## src/rtl/audio_dac_serializer_if.sv

```systemverilog
// Sample write handshake between the audio top level and the DAC serializer.
// The master offers a signed stereo pair with write; the slave reports
// write_ready while it has room to accept another pair.
interface audio_dac_serializer_if #(
    parameter int DATA_WIDTH = 24
);
    logic                         write;
    logic signed [DATA_WIDTH-1:0] writedata_left;
    logic signed [DATA_WIDTH-1:0] writedata_right;
    logic                         write_ready;

    modport master (
        output write,
        output writedata_left,
        output writedata_right,
        input  write_ready
    );

    modport slave (
        input  write,
        input  writedata_left,
        input  writedata_right,
        output write_ready
    );
endinterface

```

## src/rtl/audio_dac_serializer.sv

```systemverilog
// Codec-side DAC serializer: buffers stereo pairs in a small FIFO and shifts
// them out MSB-first in left-justified format, slaved to the codec-mastered
// AUD_BCLK / AUD_DACLRCK which are synchronized into the CLOCK_50 domain.
module audio_dac_serializer #(
    parameter int DATA_WIDTH  = 24,
    parameter int FIFO_DEPTH  = 4,
    parameter int SYNC_STAGES = 2
) (
    input  logic                          CLOCK_50,
    input  logic                          reset,
    audio_dac_serializer_if.slave         wr_if,
    input  logic                          AUD_BCLK,
    input  logic                          AUD_DACLRCK,
    output logic                          AUD_DACDAT,
    output logic [$clog2(FIFO_DEPTH):0]   fifo_count,
    output logic                          underflow
);

    localparam int PTR_W  = $clog2(FIFO_DEPTH);
    localparam int CNT_W  = PTR_W + 1;
    localparam int BCNT_W = $clog2(DATA_WIDTH + 1);

    typedef enum logic [1:0] {
        WAIT_FRAME = 2'd0,
        LEFT       = 2'd1,
        RIGHT      = 2'd2
    } state_t;

    state_t state;

    // Synchronizer chains; the history flop sits after the last stage so
    // edges are detected only on fully synchronized values.
    logic [SYNC_STAGES-1:0] bclk_sync;
    logic [SYNC_STAGES-1:0] lr_sync;
    logic                   bclk_hist;
    logic                   lr_hist;
    logic                   bclk_fall;
    logic                   lr_rise;
    logic                   lr_fall;

    // FIFO storage and bookkeeping
    logic signed [DATA_WIDTH-1:0] mem_left  [FIFO_DEPTH];
    logic signed [DATA_WIDTH-1:0] mem_right [FIFO_DEPTH];
    logic [PTR_W-1:0]             wr_ptr;
    logic [PTR_W-1:0]             rd_ptr;
    logic [CNT_W-1:0]             count_next;
    logic                         fifo_empty;
    logic                         push;
    logic                         pop;

    // Serializer state
    logic signed [DATA_WIDTH-1:0] shift_reg;
    logic signed [DATA_WIDTH-1:0] right_hold;
    logic [BCNT_W-1:0]            bit_cnt;
    logic                         enter_left;
    logic                         enter_right;

    // Synchronizers are left free-running through reset so a level that
    // was already high is never mistaken for a fresh edge afterwards.
    always_ff @(posedge CLOCK_50) begin
        bclk_sync <= {bclk_sync[SYNC_STAGES-2:0], AUD_BCLK};
        lr_sync   <= {lr_sync[SYNC_STAGES-2:0], AUD_DACLRCK};
        bclk_hist <= bclk_sync[SYNC_STAGES-1];
        lr_hist   <= lr_sync[SYNC_STAGES-1];
    end

    assign bclk_fall = bclk_hist & ~bclk_sync[SYNC_STAGES-1];
    assign lr_rise   = ~lr_hist & lr_sync[SYNC_STAGES-1];
    assign lr_fall   = lr_hist & ~lr_sync[SYNC_STAGES-1];

    // A falling LRCK seen while idle is ignored so output always opens on a left word.
    assign enter_left  = lr_rise && ((state == WAIT_FRAME) || (state == RIGHT));
    assign enter_right = lr_fall && (state == LEFT);

    assign fifo_empty = (fifo_count == '0);
    assign push       = wr_if.write && wr_if.write_ready;
    assign pop        = enter_left && !fifo_empty;

    // Next occupancy; a simultaneous push and pop cancel out.
    always_comb begin
        count_next = fifo_count;
        if (push && !pop) begin
            count_next = fifo_count + CNT_W'(1);
        end else if (!push && pop) begin
            count_next = fifo_count - CNT_W'(1);
        end
    end

    // Sample storage carries no reset; only the pointers define validity.
    always_ff @(posedge CLOCK_50) begin
        if (push) begin
            mem_left[wr_ptr]  <= wr_if.writedata_left;
            mem_right[wr_ptr] <= wr_if.writedata_right;
        end
    end

    // FIFO pointers, occupancy and the registered ready flag.
    always_ff @(posedge CLOCK_50) begin
        if (reset) begin
            wr_ptr            <= '0;
            rd_ptr            <= '0;
            fifo_count        <= '0;
            wr_if.write_ready <= 1'b0;
        end else begin
            if (push) begin
                wr_ptr <= wr_ptr + PTR_W'(1);
            end
            if (pop) begin
                rd_ptr <= rd_ptr + PTR_W'(1);
            end
            fifo_count        <= count_next;
            wr_if.write_ready <= (count_next < CNT_W'(FIFO_DEPTH));
        end
    end

    // Right sample of the popped pair waits here until LRCK falls.
    always_ff @(posedge CLOCK_50) begin
        if (!reset && enter_left) begin
            right_hold <= fifo_empty ? '0 : mem_right[rd_ptr];
        end
    end

    // Frame FSM and shifter; an LRCK load takes priority over a coincident BCLK shift.
    always_ff @(posedge CLOCK_50) begin
        if (reset) begin
            state     <= WAIT_FRAME;
            shift_reg <= '0;
            bit_cnt   <= '0;
            underflow <= 1'b0;
        end else begin
            underflow <= 1'b0;
            if (enter_left) begin
                state   <= LEFT;
                bit_cnt <= BCNT_W'(DATA_WIDTH);
                if (fifo_empty) begin
                    shift_reg <= '0;
                    underflow <= 1'b1;
                end else begin
                    shift_reg <= mem_left[rd_ptr];
                end
            end else if (enter_right) begin
                state     <= RIGHT;
                shift_reg <= right_hold;
                bit_cnt   <= BCNT_W'(DATA_WIDTH);
            end else if (bclk_fall && (state != WAIT_FRAME)) begin
                if (bit_cnt > BCNT_W'(1)) begin
                    shift_reg <= {shift_reg[DATA_WIDTH-2:0], 1'b0};
                    bit_cnt   <= bit_cnt - BCNT_W'(1);
                end else if (bit_cnt == BCNT_W'(1)) begin
                    // Word finished: pad the rest of the channel half with zeros.
                    shift_reg <= '0;
                    bit_cnt   <= '0;
                end
            end
        end
    end

    assign AUD_DACDAT = shift_reg[DATA_WIDTH-1];

endmodule

```

## src/flat_wrapper.sv

```systemverilog
// flat-port wrapper written by rule: the top's interface ports become plain ports
module audio_dac_serializer_flat 
#(
    parameter int DATA_WIDTH  = 24,
    parameter int FIFO_DEPTH  = 4,
    parameter int SYNC_STAGES = 2
)
  (CLOCK_50, reset, AUD_BCLK, AUD_DACLRCK, AUD_DACDAT, fifo_count, underflow, wr_if_write, wr_if_writedata_left, wr_if_writedata_right, wr_if_write_ready);
  audio_dac_serializer_if #(.DATA_WIDTH(DATA_WIDTH)) wr_if_i ();
  input  logic CLOCK_50;
  input  logic reset;
  input  logic AUD_BCLK;
  input  logic AUD_DACLRCK;
  output logic AUD_DACDAT;
  output logic [$clog2(FIFO_DEPTH):0] fifo_count;
  output logic underflow;
  input wire logic [$bits(wr_if_i.write)-1:0] wr_if_write;
  input wire logic [$bits(wr_if_i.writedata_left)-1:0] wr_if_writedata_left;
  input wire logic [$bits(wr_if_i.writedata_right)-1:0] wr_if_writedata_right;
  output wire logic [$bits(wr_if_i.write_ready)-1:0] wr_if_write_ready;
  assign wr_if_i.write = wr_if_write;
  assign wr_if_i.writedata_left = wr_if_writedata_left;
  assign wr_if_i.writedata_right = wr_if_writedata_right;
  assign wr_if_write_ready = wr_if_i.write_ready;
  audio_dac_serializer #(.DATA_WIDTH(DATA_WIDTH), .FIFO_DEPTH(FIFO_DEPTH), .SYNC_STAGES(SYNC_STAGES)) u_core (.CLOCK_50(CLOCK_50), .reset(reset), .wr_if(wr_if_i), .AUD_BCLK(AUD_BCLK), .AUD_DACLRCK(AUD_DACLRCK), .AUD_DACDAT(AUD_DACDAT), .fifo_count(fifo_count), .underflow(underflow));
endmodule
```

## config.mk

```make
export PLATFORM = asap7
export DESIGN_NAME = audio_dac_serializer_flat
export DESIGN_NICKNAME = d
export VERILOG_FILES = /design/src/rtl/audio_dac_serializer_if.sv /design/src/rtl/audio_dac_serializer.sv /design/src/flat_wrapper.sv
export SDC_FILE = /design/constraint.sdc
export NUM_CORES = 1
export LEC_CHECK = 0
export ABC_AREA = 1
export BUFFER_PORTS_ARGS = -buffer_cell BUFx2_ASAP7_75t_R
export CAP_MARGIN = 10
export CELL_PAD_IN_SITES_DETAIL_PLACEMENT = 1
export CELL_PAD_IN_SITES_GLOBAL_PLACEMENT = 1
export CORE_ASPECT_RATIO = 0.75
export CORE_MARGIN = 1.2
export CORE_UTILIZATION = 33
export CORNER = TC
export CTS_BUF_LIST = BUFx8_ASAP7_75t_R BUFx16f_ASAP7_75t_R
export DETAILED_ROUTE_END_ITERATION = 10
export PLACE_DENSITY_LB_ADDON = 0.1
export SYNTH_ARGS = -nofsm -noshare
export SYNTH_HDL_FRONTEND = slang
export SYNTH_SLANG_ARGS = --single-unit
```

## constraint.sdc

```tcl
# times in ps, capacitances in fF
create_clock -name CLOCK_50 -period 750 [get_ports CLOCK_50]
set_input_delay 112.5 -clock CLOCK_50 [delete_from_list [all_inputs] [get_ports CLOCK_50]]
set_output_delay 112.5 -clock CLOCK_50 [all_outputs]
set_load 2 [all_outputs]
```

# --- Word level (Yosys, flattened, before mapping) ---
# Memories as Yosys holds them, arrays and structs flattened. A register that Yosys moved wholly into a read port is not among the register bits.
# Index checks and enable logic that the tools add are counted.
word_totals:
  register_bits: 46
  latch_bits: 0
  mem_bits_rw: 192
  mem_bits_ro: 0
  out_inout_bits: 6
  elab_cells: 78
  memories: 2
classes:
  addsub: 5
  n_mul: 0
  div_mod_pow: 0
  n_lt_le_gt_ge: 2
  n_eq_ne: 3
  shift: 0
  mux: 20
  bitwise_logic: 7
  reduce_logical: 25
memory_table:
  columns: ["name", "words", "width", "read_ports", "rd_ports_with_merged_regs", "write_ports", "line_no", "text"]
  rows:
  - ["u_core.mem_left", 4, 24, 1, 1, 1, "audio_dac_serializer.sv:42", "logic signed [DATA_WIDTH-1:0] mem_left [FIFO_DEPTH];"]
  - ["u_core.mem_right", 4, 24, 1, 1, 1, "audio_dac_serializer.sv:43", "logic signed [DATA_WIDTH-1:0] mem_right [FIFO_DEPTH];"]
op_table:
  columns: ["cell", "n"]
  rows:
  - ["$mux 24", 6]
  - ["$mux 5", 5]
  - ["$logic_and 1x1->1", 8]
  - ["$mux 3", 2]
  - ["$reduce_bool 2->1", 3]
  - ["$eq 5x1->1 const B", 1]
  - ["$gt 5x1->1 const B", 1]
  - ["$mux 1", 5]
  - ["$sub 5x1->5 const B", 1]
  - ["$add 2x1->2 const B", 2]
  - ["$logic_not 1->1", 4]
  - ["$mux 2", 2]
  - ["$not 1->1", 4]
  - ["$reduce_and 2->1", 2]
  - ["$reduce_bool 4->1", 1]
  - ["$reduce_or 2->1", 2]
  - ["$add 3x1->3 const B", 1]
  - ["$and 1x1->1", 3]
  - ["$logic_not 3->1", 1]
  - ["$lt 3x3->1 const B", 1]
  - ["$reduce_bool 3->1", 1]
  - ["$reduce_or 3->1", 1]
  - ["$sub 3x1->3 const B", 1]
  - ["$eq 2x1->1 const B", 1]
  - ["3 further kinds", 3]

# --- Longest topological paths before layout ---
# Gate-level depths: netlist of run 1.
depth:
  depth_word: 8
  mapped_depth: 10

# --- Worst setup path before layout of run 1 ---
# No wires, ideal clock.
synth_timing:
  path_kind: "input to register"
  startpoint: "in wr_if_write"
  endpoint: "mem u_core.mem_left[0][0]"
  setup_time_ps: 20.0
  t_arrival_ps: 296.4
  setup_slack_ps: 433.6
  path_stages: 7
  path_cell_list: "INVx1 NOR2x1 AND3x1 BUFx2 BUFx2 BUFx2 AO21x1"
synth_via:
  elab_chain_cells: 3
synth_lines:
  columns: ["element", "line_no", "text"]
  rows:
  - ["from (decl)", "flat_wrapper.sv:17", "input wire logic [$bits(wr_if_i.write)-1:0] wr_if_write;"]
  - ["$logic_and 1x1->1", "audio_dac_serializer.sv:76", "assign push = wr_if.write && wr_if.write_ready;"]
  - ["$mux 1", "audio_dac_serializer.sv:91", "if (push) begin"]
  - ["$mux 1 (implied by the code)", "audio_dac_serializer.sv:92", "mem_left[wr_ptr] <= wr_if.writedata_left;"]
  - ["to (decl)", "audio_dac_serializer.sv:42", null]
# Every way passes these cells.

# --- Worst setup path after layout of run 1 ---
layout_timing:
  startpoint: "reg u_core.state[0]"
  endpoint: "reg u_core.shift_reg[1]"
layout_via:
  elab_chain_cells: 5
  elab_cells_between_ends: 13
  cone_classes: "2 x eq/ne; 2 x mux; 9 x reduce/logical"
layout_lines:
  columns: ["element", "line_no", "text"]
  rows:
  - ["from (decl)", "audio_dac_serializer.sv:29", "state_t state;"]
  - ["from (signal assigned)", "audio_dac_serializer.sv:126", "state <= WAIT_FRAME;"]
  - ["from (signal assigned)", "audio_dac_serializer.sv:133", "state <= LEFT;"]
  - ["from (signal assigned)", "audio_dac_serializer.sv:142", "state <= RIGHT;"]
  - ["$eq 2x2->1 or $logic_not 2->1 (tied branches)", "audio_dac_serializer.sv:72", "assign enter_left = lr_rise && ((state == WAIT_FRAME) || (state == RIGHT));"]
  - ["$logic_or 1x1->1", "audio_dac_serializer.sv:72", null]
  - ["$logic_and 1x1->1", "audio_dac_serializer.sv:72", null]
  - ["$reduce_bool 4->1 (no line) or $reduce_bool 3->1 (tied branches)", null, null]
  - ["$reduce_and 2->1 (no line)", null, null]
  - ["to (signal assigned)", "audio_dac_serializer.sv:139", "shift_reg <= mem_left[rd_ptr];"]
  - ["to (signal assigned)", "audio_dac_serializer.sv:143", "shift_reg <= right_hold;"]
  - ["to (signal assigned)", "audio_dac_serializer.sv:147", "shift_reg <= {shift_reg[DATA_WIDTH-2:0], 1'b0};"]
  - ["to (decl)", "audio_dac_serializer.sv:52", "logic signed [DATA_WIDTH-1:0] shift_reg;"]
# Several ways; a longest one is shown, not always the timed one.
# A chain may end at the register's enable or synchronous reset.

==> results of run 1 <==
## per-stage QoR
step | area [µm²] | utilization | hold slack, ps
after floorplan | 180 | - | 42.4
after global placement | 183 | 0.341 | 45.4
after detailed placement | 183 | 0.341 | 44.3
after CTS | 190 | 0.352 | 25.2
after global routing | 190 | 0.352 | 18.6
final | 190 | 0.352 | 28.6
## path summary, 6_finish.rpt
kind	to	depth (start not counted)
min	u_core.lr_sync[0]$_DFF_P_	1
min reg2reg	u_core.bclk_sync[1]$_DFF_P_	1
max	u_core.shift_reg[1]$_SDFFE_PP0P_	8
max reg2reg	u_core.shift_reg[1]$_SDFFE_PP0P_	8
## cells by family after synthesis
| kind of cell | after synthesis | share of synthesized area |
|---|---|---|
| XOR/XNOR | 3 | 0.00267 |
| buffers and inverters | 220 | 0.0747 |
| AO/OA/AOI/OAI | 502 | 0.292 |
| AND/OR/NAND/NOR | 393 | 0.204 |
| flip-flops | 264 | 0.427 |
## placed cells by master, fill, tap and decap left out, types with 4 or more instances in the layout
cell type,netlist,layout
NOR3x1,24,24
OAI21x1,94,94
AOI21x1,103,103
OA21x2,6,6
OA22x2,24,24
AO21x1,249,249
BUFx3,11,12
INVx2,2,5
AND2x2,57,57
NOR2x1,279,279
BUFx16f,0,14
AND3x1,12,12
NAND2x2,4,4
BUFx8,0,5
INVx1,116,120
OAI22x1,25,25
BUFx2,84,58
BUFx6f,4,4
DFFHQNx1,264,263
NAND2x1,11,11
## power breakdown
| group | internal, mW | switching [mW] |
|---|---|---|
| combinational | 0.147 | 0.135 |
| clock | 0.156 | 0.153 |
| sequential | 0.570 | 0.0653 |
## per-layer routing
metal  vias to the layer above  wire length (µm)
M7                           -                 0
M1                        4510                 -
M6                           0                 0
M3                         250              1620
M2                        6172              1980
M5                           0                80
M4                          68               147
## layout make-up
class,instances,area (µm²)
multi-input combinational,898,89.9
sequential,264,77.0
clock buffer,19,5.37
timing repair buffer,74,5.86
inverter,119,5.31
fill,3024,349
tap,186,5.42
clock inverter,10,0.875
## worst register-to-register path, stage by stage (launching register included)
cell      delay [ps]
DFFHQNx1          80
NOR2x1            30
NAND2x2           72
NAND2x2           38
AOI21x1           21
BUFx3             63
INVx4             66
OAI21x1           38
NOR2x1            16
==> flow_summary.json, run 1 <==
{
  "area_contributors_post_synth": "DFFHQNx1, NOR2x1, AO21x1",
  "gp_congestion": 0.533,
  "relSlewSlack": 0.256,
  "wl_mm": 3.83,
  "post_cts.repair.setup_buffers": 0,
  "floorplan.core_area_um2": 538,
  "dr.first_iter.drc_count": 151,
  "dp_hpwl_mm": 2.42,
  "placement.setup.worst_slack_ps": 325,
  "power_per_cell_area_nw_per_um2": 6460,
  "io_buffer_count": 58,
  "grt_use_m4": 0.0138,
  "synth_nets": 1435,
  "layout_top_registers": "u_core.mem_left (96), u_core.mem_right (96)",
  "post_synth_inst_count": 1382,
  "avgSynthCellArea_um2": 0.130,
  "timing.reg2reg.setup_slack_ps": 316,
  "synth_largest_type_area_fraction": 0.427,
  "insertion_delay_ps": 86,
  "finalPower_mw": 1.23,
  "total_leakage_power_nw": 152,
  "holdBufCountCts": 0,
  "timing_hold_violations_final": 0,
  "peak_usage_layer_in_the_global_routing_report": "M2",
  "clkTransAtPathRegs_ps": 17,
  "hold_path.class": "primary input to flop",
  "post_synth_instance_area_um2": 180,
  "min_period_ps": 434,
  "synth_top_cell_by_area": "DFFHQNx1",
  "final_layout_size_suffix_gt1_frac": 0.145,
  "routed_wire_length_per_instance_um": 2.44,
  "critical_path.cell_chain": "NOR2x1 > NAND2x2 > NAND2x2 > AOI21x1 > BUFx3 > INVx4 > OAI21x1 > NOR2x1",
  "crit_path_max_fanout": 26,
  "die_h_um": 22.6,
  "ys_dominant_reg_cell": "DFFHQNx1",
  "path_class": "flop to flop",
  "worst_r2r_startpoint": "u_core.state[0]$_SDFFE_PP0P_",
  "boundaryPins": 59,
  "numPlacedInstances": 1541,
  "viasPerCell": 7.01,
  "setup_total_negative_slack_ps": 0,
  "run_status": "finished clean",
  "yosys_warnings": 1,
  "global_route_wire_length_before_repair_mm": 5.87,
  "power.ir.vdd_worst_v": 0.00239,
  "tritoncts_clock_tree": "done",
  "worst_clock_skew_ps": 8.08,
  "fp.dieArea_um2": 666,
  "unrepaired_setup_endpoints_after_global_routing": "false",
  "nets": 1427,
  "largest_net_degree_at_the_start_of_global_routing": 98,
  "grt_pass1_vias": 10424,
  "die_width_um": 29.4,
  "post-synth-top-count-cell": "NOR2x1",
  "timing.critical_path.arrival_ps": 509,
  "antenna-diode-count": 0,
  "final_worst_slack_ps": 316,
  "report.final.slew_viol_count": 0,
  "max_slew.worst_pin.slew_ps": 238,
  "groute.usage.overall": 0.0689,
  "drv_cap": 0,
  "ant_nets": 0,
  "areaGrowthSynthToFinish_pct": 5.20,
  "stdcell_count": 1570,
  "cpPeakStageDelay_ps": 80,
  "setup_violations": 0,
  "synth-seq-cells": 264,
  "tritoncts.num_buffers": 17,
  "final.period_utilization": 0.578,
  "grt_use_m3": 0.123,
  "slowest_cell_on_crit_path": "DFFHQNx1",
  "synth_async_sr_flop_share": 0,
  "ys_seq_area_frac": 0.427,
  "global_route.usage.m2": 0.190,
  "cts.sink_count": 264,
  "htree_levels": 1,
  "drt-pass1-iter-count": 3,
  "floorplan.initialDensity": 0.335,
  "worst_min_path_start": "AUD_DACLRCK",
  "cts.path.max_buffers": 3,
  "num_vias": 11000,
  "drcViolationCount": 0,
  "yosysUniqueCellTypes": 27,
  "timing.critical_path.from": "u_core.state[0]$_SDFFE_PP0P_",
  "grt_overflow": 0,
  "synth_commonest_cells": "NOR2x1, DFFHQNx1, AO21x1, INVx1, AOI21x1",
  "post_cts_resized": 0,
  "timing.fmax_ghz": 2.31,
  "worstPathRequired_ps": 826,
  "cts_root_buffer": "BUFx8",
  "critical_path.top_delay_family": "simple AND/OR/NAND/NOR gates",
  "critPathLaunchType": "flop",
  "rows": 74,
  "setup.worst_path.end_class": "flop",
  "critPathBufInv": 2
}
Power figures use the tool's default switching activity.
==> run 2, diff against run 1 <==
==> constraint.sdc (replaced) <==
# times in ps, capacitances in fF
create_clock -name CLOCK_50 -period 440 [get_ports CLOCK_50]
set_input_delay 66 -clock CLOCK_50 [delete_from_list [all_inputs] [get_ports CLOCK_50]]
set_output_delay 66 -clock CLOCK_50 [all_outputs]
set_load 2 [all_outputs]
==> run 2 against run 1 <==
Worst hold slack lost 23 ps; first-iteration DRC count grew 4.0%; maximum frequency grew 21%; register-to-register slack lost 230 ps; sequential power grew 70%; highest routed layer unchanged.
==> flow_summary.json, run 2 (same netlist as run 1, synthesis figures left out) <==
{
  "dp_hpwl_mm": 2.51,
  "hold_path.class": "primary input to flop",
  "power_per_cell_area_nw_per_um2": 10900,
  "internal_power_mw": 1.49,
  "largest_net_degree_at_the_start_of_global_routing": 63,
  "min_period_ps": 358,
  "crit_path_max_fanout": 25,
  "switching_share": 0.286,
  "total_leakage_power_nw": 156,
  "tritoncts.num_buffers": 17,
  "drcViolationCount": 0,
  "io_buffer_count": 58,
  "ant_nets": 0,
  "insertion_delay_ps": 86,
  "grt_pass1_vias": 10666,
  "layout_top_registers": "u_core.mem_left (96), u_core.mem_right (96)",
  "slowest_cell_on_crit_path": "INVx2",
  "boundaryPins": 59,
  "final_layout_size_suffix_gt1_frac": 0.156,
  "critPathLaunchType": "flop",
  "critPathBufInv": 2,
  "viasPerCell": 6.93,
  "tritoncts_clock_tree": "done",
  "num_vias": 10990,
  "groute.usage.overall": 0.0702,
  "p_seq_frac": 0.519,
  "grt_use_m3": 0.128,
  "most_common_cell_after_layout_fill_and_taps_aside": "NOR2x1",
  "cts.sink_count": 264,
  "setup_total_negative_slack_ps": 0,
  "power.ir.vdd_worst_v": 0.00439,
  "floorplan.core_area_um2": 538,
  "path_class": "flop to flop",
  "clkTransAtPathRegs_ps": 18,
  "peak_usage_layer_in_the_global_routing_report": "M2",
  "cts_root_buffer": "BUFx8",
  "run_status": "finished clean",
  "multiInputGateArea_um2": 89.9,
  "cpPeakStageDelay_ps": 83,
  "layout_common_cells": "NOR2x1, DFFHQNx1, AO21x1",
  "report.final.slew_viol_count": 0,
  "fill_cells": 3055,
  "gp_congestion": 0.541,
  "drv_cap": 0,
  "critical_path.top_delay_family": "buffers and inverters",
  "timing.reg2reg.setup_slack_ps": 82,
  "setup_violations": 0,
  "power_switching_mw": 0.597,
  "timing_hold_violations_final": 0,
  "placement.setup.worst_slack_ps": 81.4,
  "crit_top_cell": "NOR2x1",
  "cts.path.max_buffers": 3,
  "die_h_um": 22.6,
  "fin_area_um2": 191,
  "layout.area.seq_um2": 77.0,
  "die_width_um": 29.4,
  "nets": 1445,
  "final_core_util": 0.356,
  "unrepaired_setup_endpoints_after_global_routing": "false",
  "grt_overflow": 0,
  "final_worst_slack_ps": 81.8,
  "timing.critical_path.arrival_ps": 426,
  "timing.fmax_ghz": 2.79,
  "p_clk_frac": 0.250,
  "post_cts_resized": 0,
  "global_route_wire_length_before_repair_mm": 5.98,
  "fp.dieArea_um2": 666,
  "place_area_um2": 185,
  "worst_clock_skew_ps": 8.10,
  "wl_mm": 3.87,
  "antenna-diode-count": 0,
  "drt-pass1-iter-count": 3,
  "max_slew.worst_pin.slew_ps": 235,
  "worstPathRequired_ps": 507,
  "rows": 74,
  "routed_wire_length_per_instance_um": 2.44,
  "areaGrowthSynthToFinish_pct": 6.14,
  "relSlewSlack": 0.266,
  "critical_path.cell_chain": "NOR2x1 > NAND2x2 > BUFx3 > INVx2 > NOR2x1 > NOR2x1 > NOR3x1 > NOR2x1",
  "dr.first_iter.drc_count": 157,
  "setup.worst_path.end_class": "flop",
  "final.period_utilization": 0.814,
  "floorplan.initialDensity": 0.335,
  "pwr-share-comb": 0.231,
  "htree_levels": 1,
  "finalPower_mw": 2.08,
  "global_route.usage.m2": 0.191,
  "grt_use_m4": 0.0147
}
[run 2: power groups by stage]
stage               clock [mW]  combinational [mW]  sequential [mW]
floorplan                    0               0.435             1.10
global placement             0               0.480             1.11
detailed placement           0               0.483             1.11
CTS                      0.536               0.486             1.09
global route             0.556               0.512             1.09
finish                   0.520               0.481             1.08
[run 2: layout make-up]
class                   count  share of cell area
repair buffers             92              0.0411
flip-flops and latches    264               0.402
well taps                 186              0.0283
inverters                 119              0.0277
clock inverters             9             0.00297
multi-input cells         898               0.470
clock buffers              19              0.0280
[run 2: metrics by stage]
| step | instances | hold slack [ps] |
|---|---|---|
| 3_5_place_dp | 1552 | 43.9 |
| 6_report | 1587 | 5.67 |
| 5_1_grt | 1587 | 0.301 |
| 3_3_place_gp | 1552 | 44.8 |
| 2_1_floorplan | 1382 | 42.4 |
| 4_1_cts | 1585 | 0.451 |
[run 2: routing by layer]
| metal | wire length [µm] | vias up | part of all wire |
|---|---|---|---|
| M7 | 0 | - | 0 |
| M6 | 0 | 0 | 0 |
| M5 | 67 | 0 | 0.017 |
| M4 | 154 | 60 | 0.040 |
| M3 | 1660 | 216 | 0.43 |
| M2 | 1990 | 6168 | 0.51 |
| M1 | - | 4546 | - |
[run 2: worst paths after layout]
check,start,depth (start not counted),endpoint
setup reg to reg,u_core.state[0]$_SDFFE_PP0P_,8,u_core.shift_reg[1]$_SDFFE_PP0P_
hold / removal,wr_if_writedata_left[22],2,u_core.mem_left[2][22]$_DFFE_PP_
setup / recovery,u_core.state[0]$_SDFFE_PP0P_,8,u_core.shift_reg[1]$_SDFFE_PP0P_
hold reg to reg,u_core.bclk_sync[0]$_DFF_P_,1,u_core.bclk_sync[1]$_DFF_P_
[run 2: what timing repair did]
action | CTS | global route
hold endpoints to repair | 5 | 2
hold buffers | 5 | 2
setup buffers | 0 | 0
==> run 3, diff against run 2 <==
--- a/config.mk
+++ b/config.mk
@@ -5,7 +5,7 @@
 export SDC_FILE = /design/constraint.sdc
 export NUM_CORES = 1
 export LEC_CHECK = 0
-export ABC_AREA = 1
+export ABC_AREA = 0
 export BUFFER_PORTS_ARGS = -buffer_cell BUFx2_ASAP7_75t_R
 export CAP_MARGIN = 10
 export CELL_PAD_IN_SITES_DETAIL_PLACEMENT = 1
==> constraint.sdc (replaced) <==
# times in ps, capacitances in fF
create_clock -name CLOCK_50 -period 320 [get_ports CLOCK_50]
set_input_delay 48 -clock CLOCK_50 [delete_from_list [all_inputs] [get_ports CLOCK_50]]
set_output_delay 48 -clock CLOCK_50 [all_outputs]
set_load 2 [all_outputs]
==> run 3 against run 2 <==
Final cell count down 0.69%; routed wire length decreased by 3.8%; maximum frequency increased by 17%; flip-flop and latch count is the same; count of clock-buffer cells in the layout rose by 1; sequential share of layout area is 0.60 points higher; clock skew shrank 0.48 ps; sequential power rose by 41%; worst hold slack got worse by 1.0 ps; highest routed layer unchanged.
==> flow_summary.json, run 3 <==
{
  "die_width_um": 28.9,
  "final_core_util": 0.362,
  "wirelength_m2_mm": 1.91,
  "htree_levels": 1,
  "timing_hold_violations_final": 0,
  "synthXorXnorAreaFrac": 0.00563,
  "drt-pass1-iter-count": 3,
  "cts.sink_count": 264,
  "crit_path_max_fanout": 96,
  "largest_net_degree_at_the_start_of_global_routing": 97,
  "max_slew.worst_pin.slew_ps": 207,
  "synth-adder-area-share": 0,
  "nets": 1438,
  "final_layout_size_suffix_gt1_frac": 0.238,
  "most_common_cell_after_layout_fill_and_taps_aside": "AO21x1",
  "num_vias": 11135,
  "critPathLaunchType": "flop",
  "avgSynthCellArea_um2": 0.131,
  "wl_m4_um": 115,
  "synth-seq-cells": 264,
  "fill_cells": 2949,
  "post-synth-top-count-cell": "AO21x1",
  "tritoncts_clock_tree": "done",
  "cpPeakStageDelay_ps": 64,
  "synth_compound_area_frac": 0.269,
  "total_leakage_power_nw": 159,
  "run_status": "finished clean",
  "floorplan.core_area_um2": 520,
  "relSlewSlack": 0.354,
  "path_class": "flop to flop",
  "fp.dieArea_um2": 643,
  "power.ir.vdd_worst_v": 0.00405,
  "layout_common_cells": "AO21x1, DFFHQNx1, NOR2x1",
  "hold_path.class": "primary input to flop",
  "report.final.slew_viol_count": 0,
  "critical_path.top_delay_family": "simple AND/OR/NAND/NOR gates",
  "drv_cap": 0,
  "routed_wire_length_per_instance_um": 2.36,
  "cts.path.max_buffers": 3,
  "final.period_utilization": 0.960,
  "dr.first_iter.drc_count": 202,
  "worstPathRequired_ps": 395,
  "synth_nets": 1378,
  "die_h_um": 22.3,
  "post_synth_instance_area_um2": 174,
  "gp_congestion": 0.536,
  "grt_pass1_vias": 10532,
  "cts_root_buffer": "BUFx8",
  "global_route_wire_length_before_repair_mm": 5.74,
  "io_buffer_count": 58,
  "setup_total_negative_slack_ps": 0,
  "yosysUniqueCellTypes": 33,
  "ys_dominant_reg_cell": "DFFHQNx1",
  "critPathBufInv": 2,
  "setup.worst_path.end_class": "flop",
  "post_synth_inst_count": 1325,
  "tritoncts.num_buffers": 16,
  "antenna-diode-count": 0,
  "min_period_ps": 307,
  "synth_async_sr_flop_share": 0,
  "synth_commonest_cells": "AO21x1, DFFHQNx1, NOR2x1, INVx1, AND2x2",
  "power_per_cell_area_nw_per_um2": 15600,
  "post_synth_and_or_nand_nor_area_fraction": 0.195,
  "routed_wl_m3_mm": 1.62,
  "area_contributors_post_synth": "DFFHQNx1, AO21x1, NOR2x1",
  "post_cts_resized": 0,
  "fin_area_um2": 189,
  "synth_top_cell_by_area": "DFFHQNx1",
  "stdcell_count": 1576,
  "layout_top_registers": "u_core.mem_left (96), u_core.mem_right (96)",
  "rows": 73,
  "drcViolationCount": 0,
  "timing.critical_path.arrival_ps": 383,
  "grt_overflow": 0,
  "unrepaired_setup_endpoints_after_global_routing": "false",
  "viasPerCell": 7.07,
  "wl_mm": 3.72,
  "worst_clock_skew_ps": 7.62,
  "slowest_cell_on_crit_path": "DFFHQNx1",
  "yosys_warnings": 1,
  "synth_largest_type_area_fraction": 0.443,
  "areaGrowthSynthToFinish_pct": 8.66,
  "ys_seq_area_frac": 0.443,
  "critical_path.cell_chain": "INVx2 > AND2x4 > AND3x1 > BUFx24 > NOR2x1 > AO21x1",
  "timing.fmax_ghz": 3.25,
  "groute.usage.overall": 0.0687,
  "finalPower_mw": 2.95,
  "clkTransAtPathRegs_ps": 17,
  "dp_hpwl_mm": 2.32,
  "numPlacedInstances": 1494,
  "synth_comb_area_leader": "compound AO/OA/AOI/OAI gates",
  "boundaryPins": 59,
  "ant_nets": 0,
  "insertion_delay_ps": 86,
  "setup_violations": 0,
  "place_area_um2": 179,
  "floorplan.initialDensity": 0.334
}
-- run 3: changes by cell type in the layout (fill, tap and decap cells not counted), sizes merged, moves of 27 or more --
| cell | before | now |
|---|---|---|
| AO21 | 249 | 288 |
| AOI21 | 103 | 28 |
| BUF | 111 | 171 |
| NAND2 | 15 | 52 |
| NOR2 | 280 | 199 |
| OA21 | 6 | 33 |
| OA211 | 1 | 52 |
| OAI21 | 94 | 1 |
-- run 3: metrics by stage --
stage	setup WS, ps	hold slack (ps)
final	12.7	4.65
after CTS	42.2	0.788
after detailed placement	50.5	45.8
after global placement	46.5	44.3
after floorplan	58.5	37.4
after global routing	14.3	0.525
-- run 3: what timing repair did --
action | CTS | global route
endpoints found under the hold margin | 191 | 2
hold buffers | 54 | 2
setup buffers | 0 | 0
endpoints found under the setup margin | 0 | 0
-- run 3: report_power, final --
part	switching [mW]	leakage, nW	internal (mW)
logic	0.290	90.4	0.419
clock network	0.344	9.12	0.379
registers	0.160	59.7	1.36
-- run 3: path summary, 6_finish.rpt --
| path | depth (start not counted) | start | slack (ps) | end |
|---|---|---|---|---|
| setup / recovery | 6 | u_core.wr_if.write_ready$_SDFF_PP0_ | 13 | u_core.mem_right[2][1]$_DFFE_PP_ |
| hold / removal | 3 | wr_if_writedata_left[7] | 5 | u_core.mem_left[1][7]$_DFFE_PP_ |
| setup reg to reg | 6 | u_core.wr_if.write_ready$_SDFF_PP0_ | 13 | u_core.mem_right[2][1]$_DFFE_PP_ |
| hold reg to reg | 1 | u_core.bclk_sync[0]$_DFF_P_ | 44 | u_core.bclk_sync[1]$_DFF_P_ |
-- run 3: layout make-up --
| cell class | instances | area [µm²] | area share |
|---|---|---|---|
| multi-input combinational | 834 | 81.6 | 0.432 |
| sequential | 264 | 77.0 | 0.408 |
| timing repair buffer | 151 | 13.5 | 0.0717 |
| clock buffer | 20 | 5.69 | 0.0301 |
| tap | 183 | 5.34 | 0.0283 |
| inverter | 118 | 5.21 | 0.0276 |
| clock inverter | 6 | 0.321 | 0.00170 |
-- run 3: layer usage --
metal  up-vias  global-route usage  part of all wire
M3         248               0.126              0.43
M5           0              0.0112             0.022
M7           -                   0                 0
M2        6250               0.187              0.51
M1        4571                   -                 -
M4          66              0.0121             0.031
M6           0                   0                 0
-- run 3: tightest hold or removal path, stage by stage --
cell,delay [ps]
BUFx2,15
BUFx2,20
AO21x1,21
-- run 3: cells by family (layout without fill, tap and decap cells) --
kind of cell           after synthesis  count (layout)
XOR/XNOR                             6               6
AND/OR/NAND/NOR                    375             375
AO/OA/AOI/OAI                      453             453
buffers and inverters              227             295
flip-flops                         264             264
